Note: the PDK is modified. The flow below ran on ASAP7 with modified .lib files, in which the cells' delays, pin capacitances and power were randomly rescaled. The results are therefore not those of the original ASAP7. The other PDK files (.lef, .gds, wire RC) are unchanged.

===== src/rtl/meta_pkg.sv =====
// Shared types and defaults for the N-way tag/metadata array.
// Optional dirty tracking is enabled by defining META_DIRTY_EN.
package meta_pkg;

    typedef enum logic [0:0] {
        StIdle,
        StSweep
    } sweep_state_e;

    localparam int unsigned DefSets = 64;
    localparam int unsigned DefWays = 2;
    localparam int unsigned DefTagW = 7;
    localparam int unsigned DefSetW = $clog2(DefSets);
    localparam int unsigned DefWayW = $clog2(DefWays);

    // Index width that never collapses to zero bits.
    function automatic int unsigned idx_w(input int unsigned n);
        return (n > 1) ? $clog2(n) : 1;
    endfunction

endpackage


===== src/rtl/meta_lru_set.sv =====
// True-LRU age logic for one set: victim selection and post-access age vector.
// Ages: 0 = MRU, WAYS-1 = LRU.
module meta_lru_set
    import meta_pkg::*;
#(
    parameter int unsigned WAYS = DefWays,
    parameter int unsigned AW   = idx_w(WAYS)
) (
    input  logic [WAYS-1:0][AW-1:0] age_i,
    input  logic [WAYS-1:0]         valid_i,
    input  logic [AW-1:0]           acc_way_i,
    output logic [AW-1:0]           victim_o,
    output logic [WAYS-1:0][AW-1:0] age_o
);

    logic          found;
    logic [AW-1:0] old_age;

    always_comb begin
        victim_o = '0;
        found    = 1'b0;
        for (int w = 0; w < WAYS; w++) begin
            if (!valid_i[w] && !found) begin
                victim_o = AW'(w);
                found    = 1'b1;
            end
        end
        if (!found) begin
            for (int w = 0; w < WAYS; w++) begin
                if (age_i[w] == AW'(WAYS - 1)) begin
                    victim_o = AW'(w);
                end
            end
        end
    end

    assign old_age = age_i[acc_way_i];

    always_comb begin
        age_o = age_i;
        for (int w = 0; w < WAYS; w++) begin
            if (AW'(w) == acc_way_i) begin
                age_o[w] = '0;
            end else if (age_i[w] < old_age) begin
                age_o[w] = age_i[w] + 1'b1;
            end
        end
    end

endmodule


===== src/rtl/meta_tag_array_nway.sv =====
// N-way set-associative tag/valid/LRU store with registered lookup, LRU fill and
// invalidate-all sweep. Define META_DIRTY_EN to add per-way dirty tracking.
module meta_tag_array_nway
    import meta_pkg::*;
#(
    parameter int unsigned SETS  = DefSets,
    parameter int unsigned WAYS  = DefWays,
    parameter int unsigned TAG_W = DefTagW,
    localparam int unsigned SW   = idx_w(SETS),
    localparam int unsigned AW   = idx_w(WAYS)
) (
    input  logic             clk_i,
    input  logic             rst_ni,
    input  logic             lookup_valid_i,
    input  logic [SW-1:0]    lookup_set_i,
    input  logic [TAG_W-1:0] lookup_tag_i,
    output logic             resp_valid_o,
    output logic             hit_o,
    output logic [AW-1:0]    hit_way_o,
    output logic [AW-1:0]    victim_way_o,
    input  logic             fill_valid_i,
    input  logic [SW-1:0]    fill_set_i,
    input  logic [TAG_W-1:0] fill_tag_i,
    output logic [AW-1:0]    fill_way_o,
    output logic             fill_done_o,
    input  logic             inval_start_i,
    output logic             busy_o
`ifdef META_DIRTY_EN
    ,
    input  logic             lookup_wr_i,
    output logic             victim_dirty_o
`endif
);

    logic [SETS-1:0][WAYS-1:0]             valid_q, valid_d;
    logic [SETS-1:0][WAYS-1:0][TAG_W-1:0]  tag_q, tag_d;
    logic [SETS-1:0][WAYS-1:0][AW-1:0]     age_q, age_d;
    sweep_state_e                          state_q, state_d;
    logic [SW-1:0]                         cnt_q, cnt_d;

    logic                  resp_valid_q, hit_q, fill_done_q;
    logic [AW-1:0]         hit_way_q, victim_way_q, fill_way_q;

    logic                  busy, lookup_acc, fill_acc, hit_any;
    logic [SW-1:0]         sel_set;
    logic [WAYS-1:0]       hit_vec;
    logic [AW-1:0]         hit_idx, victim, acc_way;
    logic [WAYS-1:0][AW-1:0] next_age;

    assign busy       = (state_q == StSweep);
    assign fill_acc   = fill_valid_i && !busy;
    assign lookup_acc = lookup_valid_i && !fill_valid_i && !busy;
    // Fill wins the shared set port; a concurrent lookup is dropped.
    assign sel_set    = fill_valid_i ? fill_set_i : lookup_set_i;

    always_comb begin
        hit_vec = '0;
        for (int w = 0; w < WAYS; w++) begin
            hit_vec[w] = valid_q[sel_set][w] && (tag_q[sel_set][w] == lookup_tag_i);
        end
        hit_idx = '0;
        for (int w = WAYS - 1; w >= 0; w--) begin
            if (hit_vec[w]) begin
                hit_idx = AW'(w);
            end
        end
    end

    assign hit_any = |hit_vec;
    assign acc_way = fill_acc ? victim : hit_idx;

    meta_lru_set #(
        .WAYS (WAYS),
        .AW   (AW)
    ) u_lru (
        .age_i     (age_q[sel_set]),
        .valid_i   (valid_q[sel_set]),
        .acc_way_i (acc_way),
        .victim_o  (victim),
        .age_o     (next_age)
    );

    always_comb begin
        valid_d = valid_q;
        tag_d   = tag_q;
        age_d   = age_q;
        if (busy) begin
            valid_d[cnt_q] = '0;
            for (int w = 0; w < WAYS; w++) begin
                age_d[cnt_q][w] = AW'(w);
            end
        end else if (fill_acc) begin
            valid_d[sel_set][victim] = 1'b1;
            tag_d[sel_set][victim]   = fill_tag_i;
            age_d[sel_set]           = next_age;
        end else if (lookup_acc && hit_any) begin
            age_d[sel_set] = next_age;
        end
    end

    always_comb begin
        state_d = state_q;
        cnt_d   = cnt_q;
        case (state_q)
            StIdle: begin
                if (inval_start_i) begin
                    state_d = StSweep;
                    cnt_d   = '0;
                end
            end
            StSweep: begin
                cnt_d = cnt_q + 1'b1;
                if (cnt_q == SW'(SETS - 1)) begin
                    state_d = StIdle;
                    cnt_d   = '0;
                end
            end
            default: state_d = StIdle;
        endcase
    end

    always_ff @(posedge clk_i or negedge rst_ni) begin
        if (!rst_ni) begin
            valid_q <= '0;
            tag_q   <= '0;
            for (int s = 0; s < SETS; s++) begin
                for (int w = 0; w < WAYS; w++) begin
                    age_q[s][w] <= AW'(w);
                end
            end
            state_q      <= StIdle;
            cnt_q        <= '0;
            resp_valid_q <= 1'b0;
            hit_q        <= 1'b0;
            hit_way_q    <= '0;
            victim_way_q <= '0;
            fill_done_q  <= 1'b0;
            fill_way_q   <= '0;
        end else begin
            valid_q      <= valid_d;
            tag_q        <= tag_d;
            age_q        <= age_d;
            state_q      <= state_d;
            cnt_q        <= cnt_d;
            resp_valid_q <= lookup_acc;
            hit_q        <= lookup_acc && hit_any;
            hit_way_q    <= (lookup_acc && hit_any) ? hit_idx : '0;
            fill_done_q  <= fill_acc;
            if (lookup_acc) begin
                victim_way_q <= victim;
            end
            if (fill_acc) begin
                fill_way_q <= victim;
            end
        end
    end

    assign resp_valid_o = resp_valid_q;
    assign hit_o        = hit_q;
    assign hit_way_o    = hit_way_q;
    assign victim_way_o = victim_way_q;
    assign fill_done_o  = fill_done_q;
    assign fill_way_o   = fill_way_q;
    assign busy_o       = busy;

`ifdef META_DIRTY_EN
    logic [SETS-1:0][WAYS-1:0] dirty_q, dirty_d;
    logic                      victim_dirty_q;

    always_comb begin
        dirty_d = dirty_q;
        if (busy) begin
            dirty_d[cnt_q] = '0;
        end else if (fill_acc) begin
            dirty_d[sel_set][victim] = 1'b0;
        end else if (lookup_acc && hit_any && lookup_wr_i) begin
            dirty_d[sel_set][hit_idx] = 1'b1;
        end
    end

    always_ff @(posedge clk_i or negedge rst_ni) begin
        if (!rst_ni) begin
            dirty_q        <= '0;
            victim_dirty_q <= 1'b0;
        end else begin
            dirty_q <= dirty_d;
            if (lookup_acc) begin
                victim_dirty_q <= dirty_q[sel_set][victim];
            end
        end
    end

    assign victim_dirty_o = victim_dirty_q;
`else
    // Write-through build: no dirty state is kept.
`endif

endmodule


===== config.mk =====
export PLATFORM = asap7
export DESIGN_NAME = meta_tag_array_nway
export DESIGN_NICKNAME = d
export VERILOG_FILES = /design/src/rtl/meta_pkg.sv /design/src/rtl/meta_lru_set.sv /design/src/rtl/meta_tag_array_nway.sv
export SDC_FILE = /design/constraint.sdc
export NUM_CORES = 2
export LEC_CHECK = 0
export BC_NLDM_LIB_FILES = /design/modified/asap7sc7p5t_AO_RVT_FF_nldm_211120.lib /design/modified/asap7sc7p5t_INVBUF_RVT_FF_nldm_220122.lib /design/modified/asap7sc7p5t_OA_RVT_FF_nldm_211120.lib /design/modified/asap7sc7p5t_SIMPLE_RVT_FF_nldm_211120.lib /design/modified/asap7sc7p5t_SEQ_RVT_FF_nldm_220123.lib
export BUFFER_PORTS_ARGS = -buffer_cell BUFx2_ASAP7_75t_R
export CORE_MARGIN = 1
export CORE_UTILIZATION = 42
export CORNER = BC
export CTS_BUF_LIST = BUFx4_ASAP7_75t_R BUFx8_ASAP7_75t_R BUFx16f_ASAP7_75t_R
export CTS_CLUSTER_DIAMETER = 8
export DETAILED_ROUTE_END_ITERATION = 8
export PLACE_DENSITY = 0.71
export RECOVER_POWER = 50
export SLEW_MARGIN = 20
export SYNTH_ARGS = -nofsm -noshare
export SYNTH_HDL_FRONTEND = slang
export SYNTH_SLANG_ARGS = --single-unit

===== constraint.sdc =====
# times in ps, capacitances in fF
create_clock -name clk_i -period 290 [get_ports clk_i]
set_input_delay 14.5 -clock clk_i [delete_from_list [all_inputs] [get_ports clk_i]]
set_output_delay 14.5 -clock clk_i [all_outputs]
set_load 2 [all_outputs]

===== asap7_excerpts/config.mk =====
# Some lines of asap7/config.mk
# The design's config.mk overrides what is set with ?=.
export DONT_USE_CELLS          = *x1p*_ASAP7* *xp*_ASAP7*
export DONT_USE_CELLS          += SDF* ICG*
export PLACE_DENSITY ?= 0.60
export MIN_ROUTING_LAYER       ?= M2
export MIN_CLK_ROUTING_LAYER   ?= M4
export MAX_ROUTING_LAYER       ?= M7

===== asap7_excerpts/tech.lef =====
# Some lines of asap7/lef/asap7_tech_1x_201209.lef
LAYER M2
  TYPE ROUTING ;
  DIRECTION HORIZONTAL ;
  WIDTH 0.018 ;
  PITCH 0.045 0.036 ;
END M2
LAYER M3
  TYPE ROUTING ;
  DIRECTION VERTICAL ;
  PITCH 0.036 ;
  WIDTH 0.018 ;
END M3
LAYER M4
  TYPE ROUTING ;
  DIRECTION HORIZONTAL ;
  PITCH 0.048 ;
  WIDTH 0.024 ;
END M4
LAYER M5
  TYPE ROUTING ;
  DIRECTION VERTICAL ;
  PITCH 0.048 ;
  WIDTH 0.024 ;
END M5
LAYER M6
  TYPE ROUTING ;
  DIRECTION HORIZONTAL ;
  PITCH 0.064 ;
  WIDTH 0.032 ;
END M6
LAYER M7
  TYPE ROUTING ;
  DIRECTION VERTICAL ;
  PITCH 0.064 ;
  WIDTH 0.032 ;
  TYPE ROUTING ;
  DIRECTION VERTICAL ;
END M7
# Some lines of asap7/lef/asap7sc7p5t_28_R_1x_220121a.lef
SITE asap7sc7p5t
  CLASS CORE ;
  SIZE 0.054 BY 0.270 ;
END asap7sc7p5t

===== asap7_excerpts/setRC.tcl =====
# Some lines of asap7/setRC.tcl
# Resistance in kohm and capacitance in fF, per um of wire. Final timing uses extracted values instead.
set_layer_rc -layer M2 -resistance 4.62311E-02 -capacitance 1.84542E-01
set_layer_rc -layer M3 -resistance 3.63251E-02 -capacitance 1.53955E-01
set_layer_rc -layer M4 -resistance 2.03083E-02 -capacitance 1.89434E-01
set_layer_rc -layer M5 -resistance 1.93005E-02 -capacitance 1.71593E-01
set_layer_rc -layer M6 -resistance 1.18619E-02 -capacitance 1.76146E-01
set_layer_rc -layer M7 -resistance 1.25311E-02 -capacitance 1.47030E-01
set_wire_rc -signal -resistance 3.23151E-02 -capacitance 1.73323E-01
set_wire_rc -clock -resistance 5.13971E-02 -capacitance 1.44549E-01

===== asap7_excerpts/modified/cells.lib =====
/* modified .lib (not the original values) */
/* Excerpt of the modified library that the flow read. It holds, for a selection of cell families,
   the type with the most instances after synthesis. It also covers part of the worst setup path
   after layout. Some of that path's arcs have their delay table, with only the index points near
   the path's slews and loads. Of an arc's conditions, only those that set its delay on the path are
   kept. Further tables are examples, with their first few index points only. Units and nominal
   conditions, the same in each file, are given once. Other cells, attributes and tables are
   omitted. */
/* /design/modified/asap7sc7p5t_AO_RVT_FF_nldm_211120.lib (modified) */
library (asap7sc7p5t_AO_RVT_FF_nldm_211120) {
  delay_model : table_lookup;
  capacitive_load_unit (1,ff);
  leakage_power_unit : "1pW";
  time_unit : "1ps";
  voltage_unit : "1V";
  input_threshold_pct_fall : 50;
  input_threshold_pct_rise : 50;
  nom_voltage : 0.77;
  output_threshold_pct_fall : 50;
  output_threshold_pct_rise : 50;
  slew_lower_threshold_pct_fall : 10;
  slew_lower_threshold_pct_rise : 10;
  slew_upper_threshold_pct_fall : 90;
  slew_upper_threshold_pct_rise : 90;
  lu_table_template (delay_template_7x7_x1) {
    variable_1 : input_net_transition;
    variable_2 : total_output_net_capacitance;
  }
  power_lut_template (power_template_7x7_x1) {
    variable_1 : input_transition_time;
    variable_2 : total_output_net_capacitance;
  }
  cell (AO21x1_ASAP7_75t_R) {
    area : 0.08748;
    leakage_power () {
      value : 109.9;
    }
    pin (Y) {
      direction : output;
      function : "(A1 * A2) + (B)";
      internal_power () {
        related_pin : "B";
        when : "(!A1 * !A2)";
        rise_power (power_template_7x7_x1) {
          index_1 ("5, 10");
          index_2 ("0.72, 1.44");
          values ( \
            "0.163178, 0.170854", \
            "0.155342, 0.161659" \
          );
        }
      }
    }
    pin (A1) {
      direction : input;
      capacitance : 0.74401;
    }
    pin (A2) {
      direction : input;
      capacitance : 0.761008;
    }
    pin (B) {
      direction : input;
      capacitance : 0.761356;
    }
  }
  cell (AO22x1_ASAP7_75t_R) {
    area : 0.13122;
    pin (Y) {
      direction : output;
      function : "(A1 * A2) + (B1 * B2)";
      timing () {
        related_pin : "B2";
        timing_sense : positive_unate;
        timing_type : combinational;
        when : "(!A1 * A2 * B1)";
        cell_fall (delay_template_7x7_x1) {
          index_1 ("20, 40, 80");
          index_2 ("0.72, 1.44, 2.88");
          values ( \
            "12.7252, 14.0922, 16.4376", \
            "15.5643, 16.9873, 19.3914", \
            "19.5086, 20.9949, 23.4515" \
          );
        }
      }
    }
    pin (A1) {
      direction : input;
      capacitance : 0.498145;
    }
    pin (A2) {
      direction : input;
      capacitance : 0.541312;
    }
    pin (B1) {
      direction : input;
      capacitance : 0.527383;
    }
    pin (B2) {
      direction : input;
      capacitance : 0.559355;
    }
  }
}
/* /design/modified/asap7sc7p5t_INVBUF_RVT_FF_nldm_220122.lib (modified) */
library (asap7sc7p5t_INVBUF_RVT_FF_nldm_211120) {
  lu_table_template (delay_template_7x7_x1) {
    variable_1 : input_net_transition;
    variable_2 : total_output_net_capacitance;
  }
  cell (BUFx2_ASAP7_75t_R) {
    area : 0.0729;
    leakage_power () {
      value : 118.291;
    }
    pin (Y) {
      direction : output;
      function : "A";
    }
    pin (A) {
      direction : input;
      capacitance : 0.69245;
    }
  }
  cell (BUFx6f_ASAP7_75t_R) {
    area : 0.1458;
    pin (Y) {
      direction : output;
      function : "A";
      timing () {
        related_pin : "A";
        timing_sense : positive_unate;
        timing_type : combinational;
        cell_fall (delay_template_7x7_x1) {
          index_1 ("5, 10");
          index_2 ("2.88, 5.76, 11.52");
          values ( \
            "7.69699, 8.77338, 10.5822", \
            "8.82097, 9.88951, 11.7117" \
          );
        }
      }
    }
    pin (A) {
      direction : input;
      capacitance : 1.59979;
    }
  }
  cell (INVx1_ASAP7_75t_R) {
    area : 0.04374;
    leakage_power () {
      value : 59.6876;
    }
    pin (Y) {
      direction : output;
      function : "!A";
      timing () {
        related_pin : "A";
        timing_sense : negative_unate;
        timing_type : combinational;
        cell_rise (delay_template_7x7_x1) {
          index_1 ("5, 10");
          index_2 ("0.72, 1.44, 2.88");
          values ( \
            "3.75808, 5.18704, 7.98518", \
            "4.82754, 6.40386, 9.18939" \
          );
        }
      }
    }
    pin (A) {
      direction : input;
      capacitance : 0.717902;
    }
  }
}
/* /design/modified/asap7sc7p5t_OA_RVT_FF_nldm_211120.lib (modified) */
library (asap7sc7p5t_OA_RVT_FF_nldm_211120) {
  lu_table_template (delay_template_7x7_x1) {
    variable_1 : input_net_transition;
    variable_2 : total_output_net_capacitance;
  }
  cell (OA21x2_ASAP7_75t_R) {
    area : 0.10206;
    leakage_power () {
      value : 194.165;
    }
    pin (Y) {
      direction : output;
      function : "(A1 * B) + (A2 * B)";
    }
    pin (A1) {
      direction : input;
      capacitance : 0.847149;
    }
    pin (A2) {
      direction : input;
      capacitance : 0.888431;
    }
    pin (B) {
      direction : input;
      capacitance : 0.87176;
    }
  }
  cell (OAI22x1_ASAP7_75t_R) {
    area : 0.1458;
    pin (Y) {
      direction : output;
      function : "(!A1 * !A2) + (!B1 * !B2)";
      timing () {
        related_pin : "A2";
        timing_sense : negative_unate;
        timing_type : combinational;
        when : "(!A1 * B1 * !B2)";
        cell_fall (delay_template_7x7_x1) {
          index_1 ("10, 20, 40");
          index_2 ("0.72, 1.44");
          values ( \
            "6.29814, 7.43472", \
            "7.7871, 9.25073", \
            "9.65108, 11.5952" \
          );
        }
      }
    }
    pin (A1) {
      direction : input;
      capacitance : 1.64077;
    }
    pin (A2) {
      direction : input;
      capacitance : 1.82921;
    }
    pin (B1) {
      direction : input;
      capacitance : 1.51301;
    }
    pin (B2) {
      direction : input;
      capacitance : 1.71149;
    }
  }
}
/* /design/modified/asap7sc7p5t_SIMPLE_RVT_FF_nldm_211120.lib (modified) */
library (asap7sc7p5t_SIMPLE_RVT_FF_nldm_250407) {
  lu_table_template (delay_template_7x7) {
    variable_1 : input_net_transition;
    variable_2 : total_output_net_capacitance;
  }
  power_lut_template (power_template_7x7) {
    variable_1 : input_transition_time;
    variable_2 : total_output_net_capacitance;
  }
  cell (AND3x1_ASAP7_75t_R) {
    area : 0.08748;
    cell_leakage_power : 85.7615;
    leakage_power () {
      value : 85.7615;
    }
    pin (Y) {
      direction : output;
      function : "(A * B * C)";
      timing () {
        related_pin : "C";
        timing_sense : positive_unate;
        timing_type : combinational;
        cell_fall (delay_template_7x7) {
          index_1 ("5, 10, 20");
          index_2 ("0.72, 1.44, 2.88");
          values ( \
            "7.19555, 8.42631, 10.6506", \
            "8.2547, 9.48383, 11.7128", \
            "10.064, 11.3135, 13.5623" \
          );
        }
      }
    }
    pin (A) {
      direction : input;
      capacitance : 0.810119;
    }
    pin (B) {
      direction : input;
      capacitance : 0.759434;
    }
    pin (C) {
      direction : input;
      capacitance : 0.800317;
    }
  }
  cell (NAND2x1_ASAP7_75t_R) {
    area : 0.08748;
    cell_leakage_power : 125.599;
    leakage_power () {
      value : 125.599;
    }
    pin (Y) {
      direction : output;
      function : "(!A) + (!B)";
    }
    pin (A) {
      direction : input;
      capacitance : 1.29478;
    }
    pin (B) {
      direction : input;
      capacitance : 1.29666;
    }
  }
  cell (NAND2x2_ASAP7_75t_R) {
    area : 0.1458;
    pin (Y) {
      direction : output;
      function : "(!A) + (!B)";
      timing () {
        related_pin : "B";
        timing_sense : negative_unate;
        timing_type : combinational;
        cell_rise (delay_template_7x7) {
          index_1 ("5, 10, 20");
          index_2 ("5.76, 11.52");
          values ( \
            "8.57884, 13.9158", \
            "9.69553, 15.0681", \
            "12.0184, 17.4087" \
          );
        }
      }
    }
    pin (A) {
      direction : input;
      capacitance : 2.51891;
    }
    pin (B) {
      direction : input;
      capacitance : 2.66611;
    }
  }
  cell (NOR2x1_ASAP7_75t_R) {
    area : 0.08748;
    cell_leakage_power : 90.8283;
    leakage_power () {
      value : 90.8283;
    }
    pin (Y) {
      direction : output;
      function : "(!A * !B)";
      internal_power () {
        related_pin : "B";
        rise_power (power_template_7x7) {
          index_1 ("5, 10");
          index_2 ("0.72, 1.44");
          values ( \
            "0.792577, 0.810893", \
            "0.772212, 0.787402" \
          );
        }
      }
    }
    pin (A) {
      direction : input;
      capacitance : 1.41627;
    }
    pin (B) {
      direction : input;
      capacitance : 1.43545;
    }
  }
  cell (NOR3x1_ASAP7_75t_R) {
    area : 0.16038;
    pin (Y) {
      direction : output;
      function : "(!A * !B * !C)";
      timing () {
        related_pin : "A";
        timing_sense : negative_unate;
        timing_type : combinational;
        cell_rise (delay_template_7x7) {
          index_1 ("5, 10, 20");
          index_2 ("0.72, 1.44");
          values ( \
            "5.8287, 7.62203", \
            "7.0125, 8.82986", \
            "8.50812, 10.9005" \
          );
        }
      }
    }
    pin (A) {
      direction : input;
      capacitance : 1.8658;
    }
    pin (B) {
      direction : input;
      capacitance : 1.81544;
    }
    pin (C) {
      direction : input;
      capacitance : 1.76436;
    }
  }
  cell (OR3x1_ASAP7_75t_R) {
    area : 0.08748;
    cell_leakage_power : 101.201;
    leakage_power () {
      value : 101.201;
    }
    pin (Y) {
      direction : output;
      function : "(A) + (B) + (C)";
    }
    pin (A) {
      direction : input;
      capacitance : 0.601399;
    }
    pin (B) {
      direction : input;
      capacitance : 0.564132;
    }
    pin (C) {
      direction : input;
      capacitance : 0.594567;
    }
  }
  cell (OR5x1_ASAP7_75t_R) {
    area : 0.11664;
    pin (Y) {
      direction : output;
      function : "(A) + (B) + (C) + (D) + (E)";
      timing () {
        related_pin : "E";
        timing_sense : positive_unate;
        timing_type : combinational;
        cell_fall (delay_template_7x7) {
          index_1 ("5, 10, 20");
          index_2 ("1.44, 2.88");
          values ( \
            "35.0302, 40.2334", \
            "35.8662, 41.0803", \
            "37.3377, 42.5445" \
          );
        }
      }
    }
    pin (A) {
      direction : input;
      capacitance : 0.521953;
    }
    pin (B) {
      direction : input;
      capacitance : 0.48068;
    }
    pin (C) {
      direction : input;
      capacitance : 0.478836;
    }
    pin (D) {
      direction : input;
      capacitance : 0.47921;
    }
    pin (E) {
      direction : input;
      capacitance : 0.516717;
    }
  }
  cell (TIEHIx1_ASAP7_75t_R) {
    area : 0.04374;
    cell_leakage_power : 1.13295;
    leakage_power () {
      value : 1.13295;
    }
    pin (H) {
      direction : output;
      function : "1";
    }
  }
  cell (XNOR2x2_ASAP7_75t_R) {
    area : 0.16038;
    cell_leakage_power : 234.635;
    leakage_power () {
      value : 234.635;
    }
    pin (Y) {
      direction : output;
      function : "(A * B) + (!A * !B)";
      timing () {
        related_pin : "A";
        timing_sense : non_unate;
        timing_type : combinational;
        cell_rise (delay_template_7x7) {
          index_1 ("5, 10, 20");
          index_2 ("1.44, 2.88");
          values ( \
            "21.7721, 24.1528", \
            "22.9852, 25.3717", \
            "25.1085, 27.4919" \
          );
        }
      }
    }
    pin (A) {
      direction : input;
      capacitance : 1.16882;
    }
    pin (B) {
      direction : input;
      capacitance : 1.09549;
    }
  }
}
/* /design/modified/asap7sc7p5t_SEQ_RVT_FF_nldm_220123.lib (modified) */
library (asap7sc7p5t_SEQ_RVT_FF_nldm_220123) {
  lu_table_template (delay_template_7x7) {
    variable_1 : input_net_transition;
    variable_2 : total_output_net_capacitance;
  }
  power_lut_template (passive_power_template_7x1) {
    variable_1 : input_transition_time;
  }
  cell (DFFASRHQNx1_ASAP7_75t_R) {
    area : 0.37908;
    leakage_power () {
      value : 339.394;
    }
    pin (QN) {
      direction : output;
      function : "IQN";
      timing () {
        related_pin : "CLK";
        timing_sense : non_unate;
        timing_type : rising_edge;
        cell_rise (delay_template_7x7) {
          index_1 ("5, 10, 20");
          index_2 ("0.72, 1.44, 2.88");
          values ( \
            "22.1663, 24.2855, 27.7832", \
            "23.0754, 25.2006, 28.7", \
            "24.7001, 26.8255, 30.3247" \
          );
        }
      }
    }
    pin (CLK) {
      direction : input;
      capacitance : 0.608814;
      internal_power () {
        when : "(!D * !RESETN * !SETN * !QN)";
        rise_power (passive_power_template_7x1) {
          index_1 ("5, 10, 20");
          values ( \
            "0.59541, 0.586795, 0.57845" \
          );
        }
      }
    }
    pin (D) {
      direction : input;
      capacitance : 0.754349;
    }
    pin (RESETN) {
      direction : input;
      capacitance : 0.97152;
    }
    pin (SETN) {
      direction : input;
      capacitance : 1.409;
    }
    ff (IQN,IQNN) {
      clear : "!SETN";
      clocked_on : "CLK";
      next_state : "!D";
      preset : "!RESETN";
    }
  }
}

# results with the modified .lib
# ---- Use of the excerpt's cells after synthesis
# cell_type n total_area_um2
set synth_cells_by_type {}
lappend synth_cells_by_type {DFFASRHQNx1 1165 441.628}
lappend synth_cells_by_type {AO21x1 1064 93.079}
lappend synth_cells_by_type {NOR2x1 883 77.245}
lappend synth_cells_by_type {BUFx2 690 50.301}
lappend synth_cells_by_type {OR3x1 517 45.227}
lappend synth_cells_by_type {AND3x1 272 23.795}
lappend synth_cells_by_type {INVx1 250 10.935}
lappend synth_cells_by_type {OA21x2 229 23.372}
lappend synth_cells_by_type {NAND2x1 120 10.498}
lappend synth_cells_by_type {OAI22x1 49 7.144}
lappend synth_cells_by_type {NOR3x1 27 4.330}
lappend synth_cells_by_type {BUFx6f 5 0.729}
lappend synth_cells_by_type {NAND2x2 5 0.729}
lappend synth_cells_by_type {OR5x1 5 0.583}
lappend synth_cells_by_type {AO22x1 4 0.525}
lappend synth_cells_by_type {XNOR2x2 3 0.481}
lappend synth_cells_by_type {TIEHIx1 1 0.044}
lappend synth_cells_by_type {{types not in the excerpt (27)} 1035 138.306}
lappend synth_cells_by_type {{all cells} 6324 928.950}

# ---- Cell delays on the worst setup path of the routed design
# With extracted wires. A load is pins plus wire; the timer also models wire resistance, so a delay can differ from the table's value at that load.
dict set report layout_launch {
  path_type {input port to flip-flop}
  input_arrival_ps 14.5
}
# cell_type pins edges wire_delay_in_ps input_transition_ps fanout load_fF cell_delay_ps t_out_ps
set layout_path_arcs {}
lappend layout_path_arcs {BUFx6f {A -> Y} {fall -> fall} 0.7 2.2 4 6.70 7.6 22.8}
lappend layout_path_arcs {BUFx6f {A -> Y} {fall -> fall} 1.3 7.8 4 8.86 9.3 33.5}
lappend layout_path_arcs {BUFx12f {A -> Y} {fall -> fall} 2.3 10.9 7 10.51 9.6 45.4}
lappend layout_path_arcs {OA21x2 {A2 -> Y} {fall -> fall} 1.5 8.0 7 9.58 21.3 68.2}
lappend layout_path_arcs {BUFx3 {A -> Y} {fall -> fall} 0.6 22.5 1 3.07 12.5 81.3}
lappend layout_path_arcs {NAND2x2 {B -> Y} {fall -> rise} 0.4 6.3 5 8.42 10.7 92.5}
lappend layout_path_arcs {BUFx6f {A -> Y} {rise -> rise} 0.6 22.5 7 14.07 13.3 106.4}
lappend layout_path_arcs {OAI22x1 {A2 -> Y} {rise -> fall} 2.4 14.4 1 0.92 7.3 116.1}
lappend layout_path_arcs {OR4x1 {D -> Y} {fall -> fall} 0.1 10.1 2 4.04 36.9 153.1}
lappend layout_path_arcs {AO22x1 {B2 -> Y} {fall -> fall} 1.3 28.6 1 0.65 13.8 168.2}
lappend layout_path_arcs {OR5x1 {E -> Y} {fall -> fall} 0.1 4.7 2 1.64 35.7 203.9}
lappend layout_path_arcs {OA211x2 {B -> Y} {fall -> fall} 0.1 16.6 1 0.73 20.8 224.8}
lappend layout_path_arcs {AND5x1 {D -> Y} {fall -> fall} 0.1 7.0 1 1.93 12.4 237.3}
lappend layout_path_arcs {OA211x2 {B -> Y} {fall -> fall} 0.4 8.3 3 3.73 23.0 260.7}
lappend layout_path_arcs {OR3x1 {B -> Y} {fall -> fall} 0.3 13.2 1 1.16 22.8 283.8}
lappend layout_path_arcs {BUFx8 {A -> Y} {fall -> fall} 0.0 11.1 9 20.56 14.1 297.9}
lappend layout_path_arcs {BUFx4 {A -> Y} {fall -> fall} 7.0 25.9 4 5.55 18.3 323.2}
lappend layout_path_arcs {AND3x1 {C -> Y} {fall -> fall} 0.9 9.3 1 2.13 10.3 334.4}
lappend layout_path_arcs {NOR3x1 {A -> Y} {fall -> rise} 0.2 8.4 1 0.80 6.8 341.4}
dict set report layout_capture {
  t_arrival_ps 341.5
  required_ps 333.5
  slack_ps -8.0
}

# results with the modified .lib
==> out/metrics.yaml <==
clock_skew_ps: 13.5
clock-sinks: 1165
wl_per_cell_um: 3.50
rows: 173
min_period_over_period: 1.03
setup_ws_ps: -7.96
cts_root_buffer: "BUFx16f"
critPathKind: "primary input to flip-flop"
relSlewSlack: -0.265
drv_slew: 126
crit_fanout: 9
cp.required_ps: 334
rsz0062_at_grt: "true"
die_w_um: 49.0
grt_pass1_vias: 62300
end_kind: "flip-flop"
clk_pin_slew_ps: 8
powerDensity_nw_per_um2: 21800
finalInstanceArea_um2: 1090
synth-xor-area-share: 0.00104
violations: "capacitance limit, slew limit, setup timing"
synthAdderAreaFrac: 0
grt_overflow_total: 0
drv_cap: 2
cts_buffers: 89
slowest_stage: "OR4x1"
p_leak_uw: 1.04
io_buffers: 37
die_y_um: 49.0
clock_path_buffers: 3
cts_max_level: 3
vias_per_cell: 8.78
track_usage: 0.140
ff_latch_area_um2: 442
grt_max_degree: 109
ys_ff_latch: 1165
dieArea_um2: 2400
nets: 7887
place_area_um2: 1040
hold_class: "primary input to flip-flop"
area_delta_synth_final_pct: 17.7
fmax_ghz: 3.36
worstMarginPinSlew_ps: 405
fillerInstances: 10100
p_total_uw: 23800
finalCriticalPeriod_ps: 298
cp.arrival_ps: 342
startpoint_type: "primary input"
wl_mm: 29.2
pre_cts_ws_ps: -51.7
synth_compound_area_frac: 0.253
dp_hpwl_mm: 20.9
ys_warn_count: 1
via_count: 73400
use_m2: 0.308
grt_pass1_wl_mm: 41.1
crit_buf_inv: 7
avgSynthCellArea_um2: 0.147
final_hold_viol_count: 0
timing.setup.tns_ps: -206
critPathMaxStageDelay_ps: 37
dp.cells: 8094
insertion_delay_ps: 66
status: "finished, violations left"
core-area_um2: 2190
multi_input_area_um2: 423
ant_nets: 0
fin_cells: 8363
routabilityCongestion: 0.679
synth_cells: 6324
peakVddDrop_mv: 10.5
setup_viol: 57
drtPass1Iterations: 5
use_m4: 0.0565
path_delay_family: "simple AND/OR/NAND/NOR gates"
grt_util_m3: 0.281
pin_count: 38
yosys.area_share.simple: 0.200
drc: 0
cts_tree: "built"
drt-initial-drc-count: 2356
path_common_cell: "BUFx6f"
synth_area_um2: 929
synth_cell_types: 44
start_util: 0.423
busiest_layer: "M2"
final_layout_size_suffix_gt1_frac: 0.254
path_cells: "BUFx6f -> BUFx6f -> BUFx12f -> OA21x2 -> BUFx3 -> NAND2x2 -> BUFx6f -> OAI22x1 -> OR4x1 -> AO22x1 -> OR5x1 -> OA211x2 -> AND5x1 -> OA211x2 -> OR3x1 -> BUFx8 -> BUFx4 -> AND3x1 -> NOR3x1"
ys_seq_area_frac: 0.475
diodes: 0
synth_comb_area_leader: "compound AO/OA/AOI/OAI gates"
## cells by family (layout without fill, tap and decap cells)
group / count (synthesis) / count (layout)
buf+inv: 981 / 1423
other cells: 1 / 1165
simple gates: 2066 / 2066
compound gates: 2105 / 2105
xor+xnor: 6 / 6
flops: 1165 / 1165
## path summary, 6_finish.rpt
kind	from	to	slack [ps]	cells after the start
worst max-delay path	fill_valid_i	age_q[97]$_DFFE_PN1P_	-8	19
worst min register to register	tag_q[341]$_DFFE_PN0P_	tag_q[341]$_DFFE_PN0P_	23	1
max in group asynchronous	rst_ni	tag_q[831]$_DFFE_PN0P_	107	7
worst min-delay path	fill_valid_i	valid_q[8]$_DFFE_PN0P_	13	7
min in group asynchronous	rst_ni	tag_q[411]$_DFFE_PN0P_	16	6
worst max register to register	tag_q[91]$_DFFE_PN0P_	age_q[97]$_DFFE_PN1P_	4	13
## cells in the mapped netlist (all sizes together)
master,count,share of area
OAI22,49,0.0077
AND5,14,0.0018
AOI211,15,0.0028
INV,251,0.012
AO32,73,0.0092
AND4,78,0.0086
OA21,229,0.025
NOR3,27,0.0047
NAND2,125,0.012
NAND3,8,0.0015
XNOR2,3,0.00052
AO221,11,0.0017
AOI221,2,0.00044
OR4,37,0.0041
BUF,730,0.058
OA222,38,0.0072
DFFASRHQN,1165,0.48
AND2,67,0.0063
AO21,1064,0.10
AO211,3,0.00075
OA22,228,0.036
XOR2,3,0.00052
AO31,96,0.024
AOI22,14,0.0022
OAI21,122,0.015
AOI21,41,0.0051
NOR2,883,0.083
OA211,112,0.014
OR3,518,0.049
AND3,272,0.026
OA221,1,0.00025
TIEHI,1,0.000047
OR5,5,0.00063
OR2,32,0.0030
OA33,3,0.00047
AO22,4,0.00057
## repair_timing
| item | 4_1_cts | 5_1_grt |
|---|---|---|
| resized for setup | 0 | 57 |
| setup buffers | 0 | 37 |
| endpoints found under the hold margin | 912 | 0 |
| setup endpoints to repair | 0 | 186 |
| hold buffers | 63 | 0 |
## stage by stage
stage | utilization | hold slack [ps]
6_report | 0.498 | 13.2
5_1_grt | 0.498 | 8.54
4_1_cts | 0.496 | 0.0497
3_5_place_dp | 0.472 | 23.3
3_3_place_gp | 0.472 | 22.7
2_1_floorplan | - | -0.975
## flip-flops by register name, indices dropped and copies added, names as in the netlist
name,count
cnt_q,6
hit_way_o,1
resp_valid_o,1
fill_way_o,1
age_q,128
hit_o,1
victim_way_o,1
tag_q,896
busy_o,1
fill_done_o,1
valid_q,128
## cell usage in the layout, fill, tap and decap left out, types with 13 or more instances in the layout
| cell | instances |
|---|---|
| OA22x2 | 228 |
| OA222x2 | 38 |
| AOI22x1 | 14 |
| AND4x1 | 76 |
| BUFx6f | 302 |
| OR4x1 | 37 |
| NAND2x1 | 118 |
| OAI21x1 | 122 |
| OA21x2 | 229 |
| BUFx16f | 93 |
| BUFx12f | 13 |
| AO31x2 | 96 |
| OA211x2 | 112 |
| AOI211x1 | 15 |
| AOI21x1 | 41 |
| OAI22x1 | 49 |
| AND2x2 | 67 |
| INVx1 | 247 |
| BUFx2 | 126 |
| NOR2x1 | 882 |
| NOR3x1 | 26 |
| TIEHIx1 | 1165 |
| OR2x2 | 32 |
| AND3x1 | 271 |
| DFFASRHQNx1 | 1165 |
| AO21x1 | 1063 |
| BUFx3 | 552 |
| AO32x1 | 73 |
| OR3x1 | 511 |
## per-layer routing
metal,routed length [um],vias to the layer above
M1,-,24000
M2,8400,40800
M3,14100,7727
M4,5290,833
M5,1260,56
M6,112,12
M7,83,-
## final cells by class
| cell class | instances | area share |
|---|---|---|
| tap | 433 | 0.0115 |
| tie | 1165 | 0.0466 |
| sequential | 1165 | 0.404 |
| timing repair buffer | 1007 | 0.0976 |
| clock buffer | 107 | 0.0293 |
| inverter | 251 | 0.0101 |
| multi-input combinational | 4177 | 0.387 |
| clock inverter | 58 | 0.0141 |
## worst register-to-register path: stages (launching register included)
cell and delay [ps]:
DFFASRHQNx1 27, OR4x1 16, NAND2x1 6, OR4x1 34, AO22x1 13, OR5x1 36
OA211x2 21, AND5x1 13, OA211x2 23, OR3x1 23, BUFx8 14, BUFx4 25
AND3x1 11, NOR3x1 7
## power by group
| part | total, uW | switching, uW | internal [uW] |
|---|---|---|---|
| sequential | 10900 | 544 | 10400 |
| clock | 7650 | 3420 | 4220 |
| combinational | 5270 | 2680 | 2590 |
Note: power is estimated with default switching activity, not from simulation.
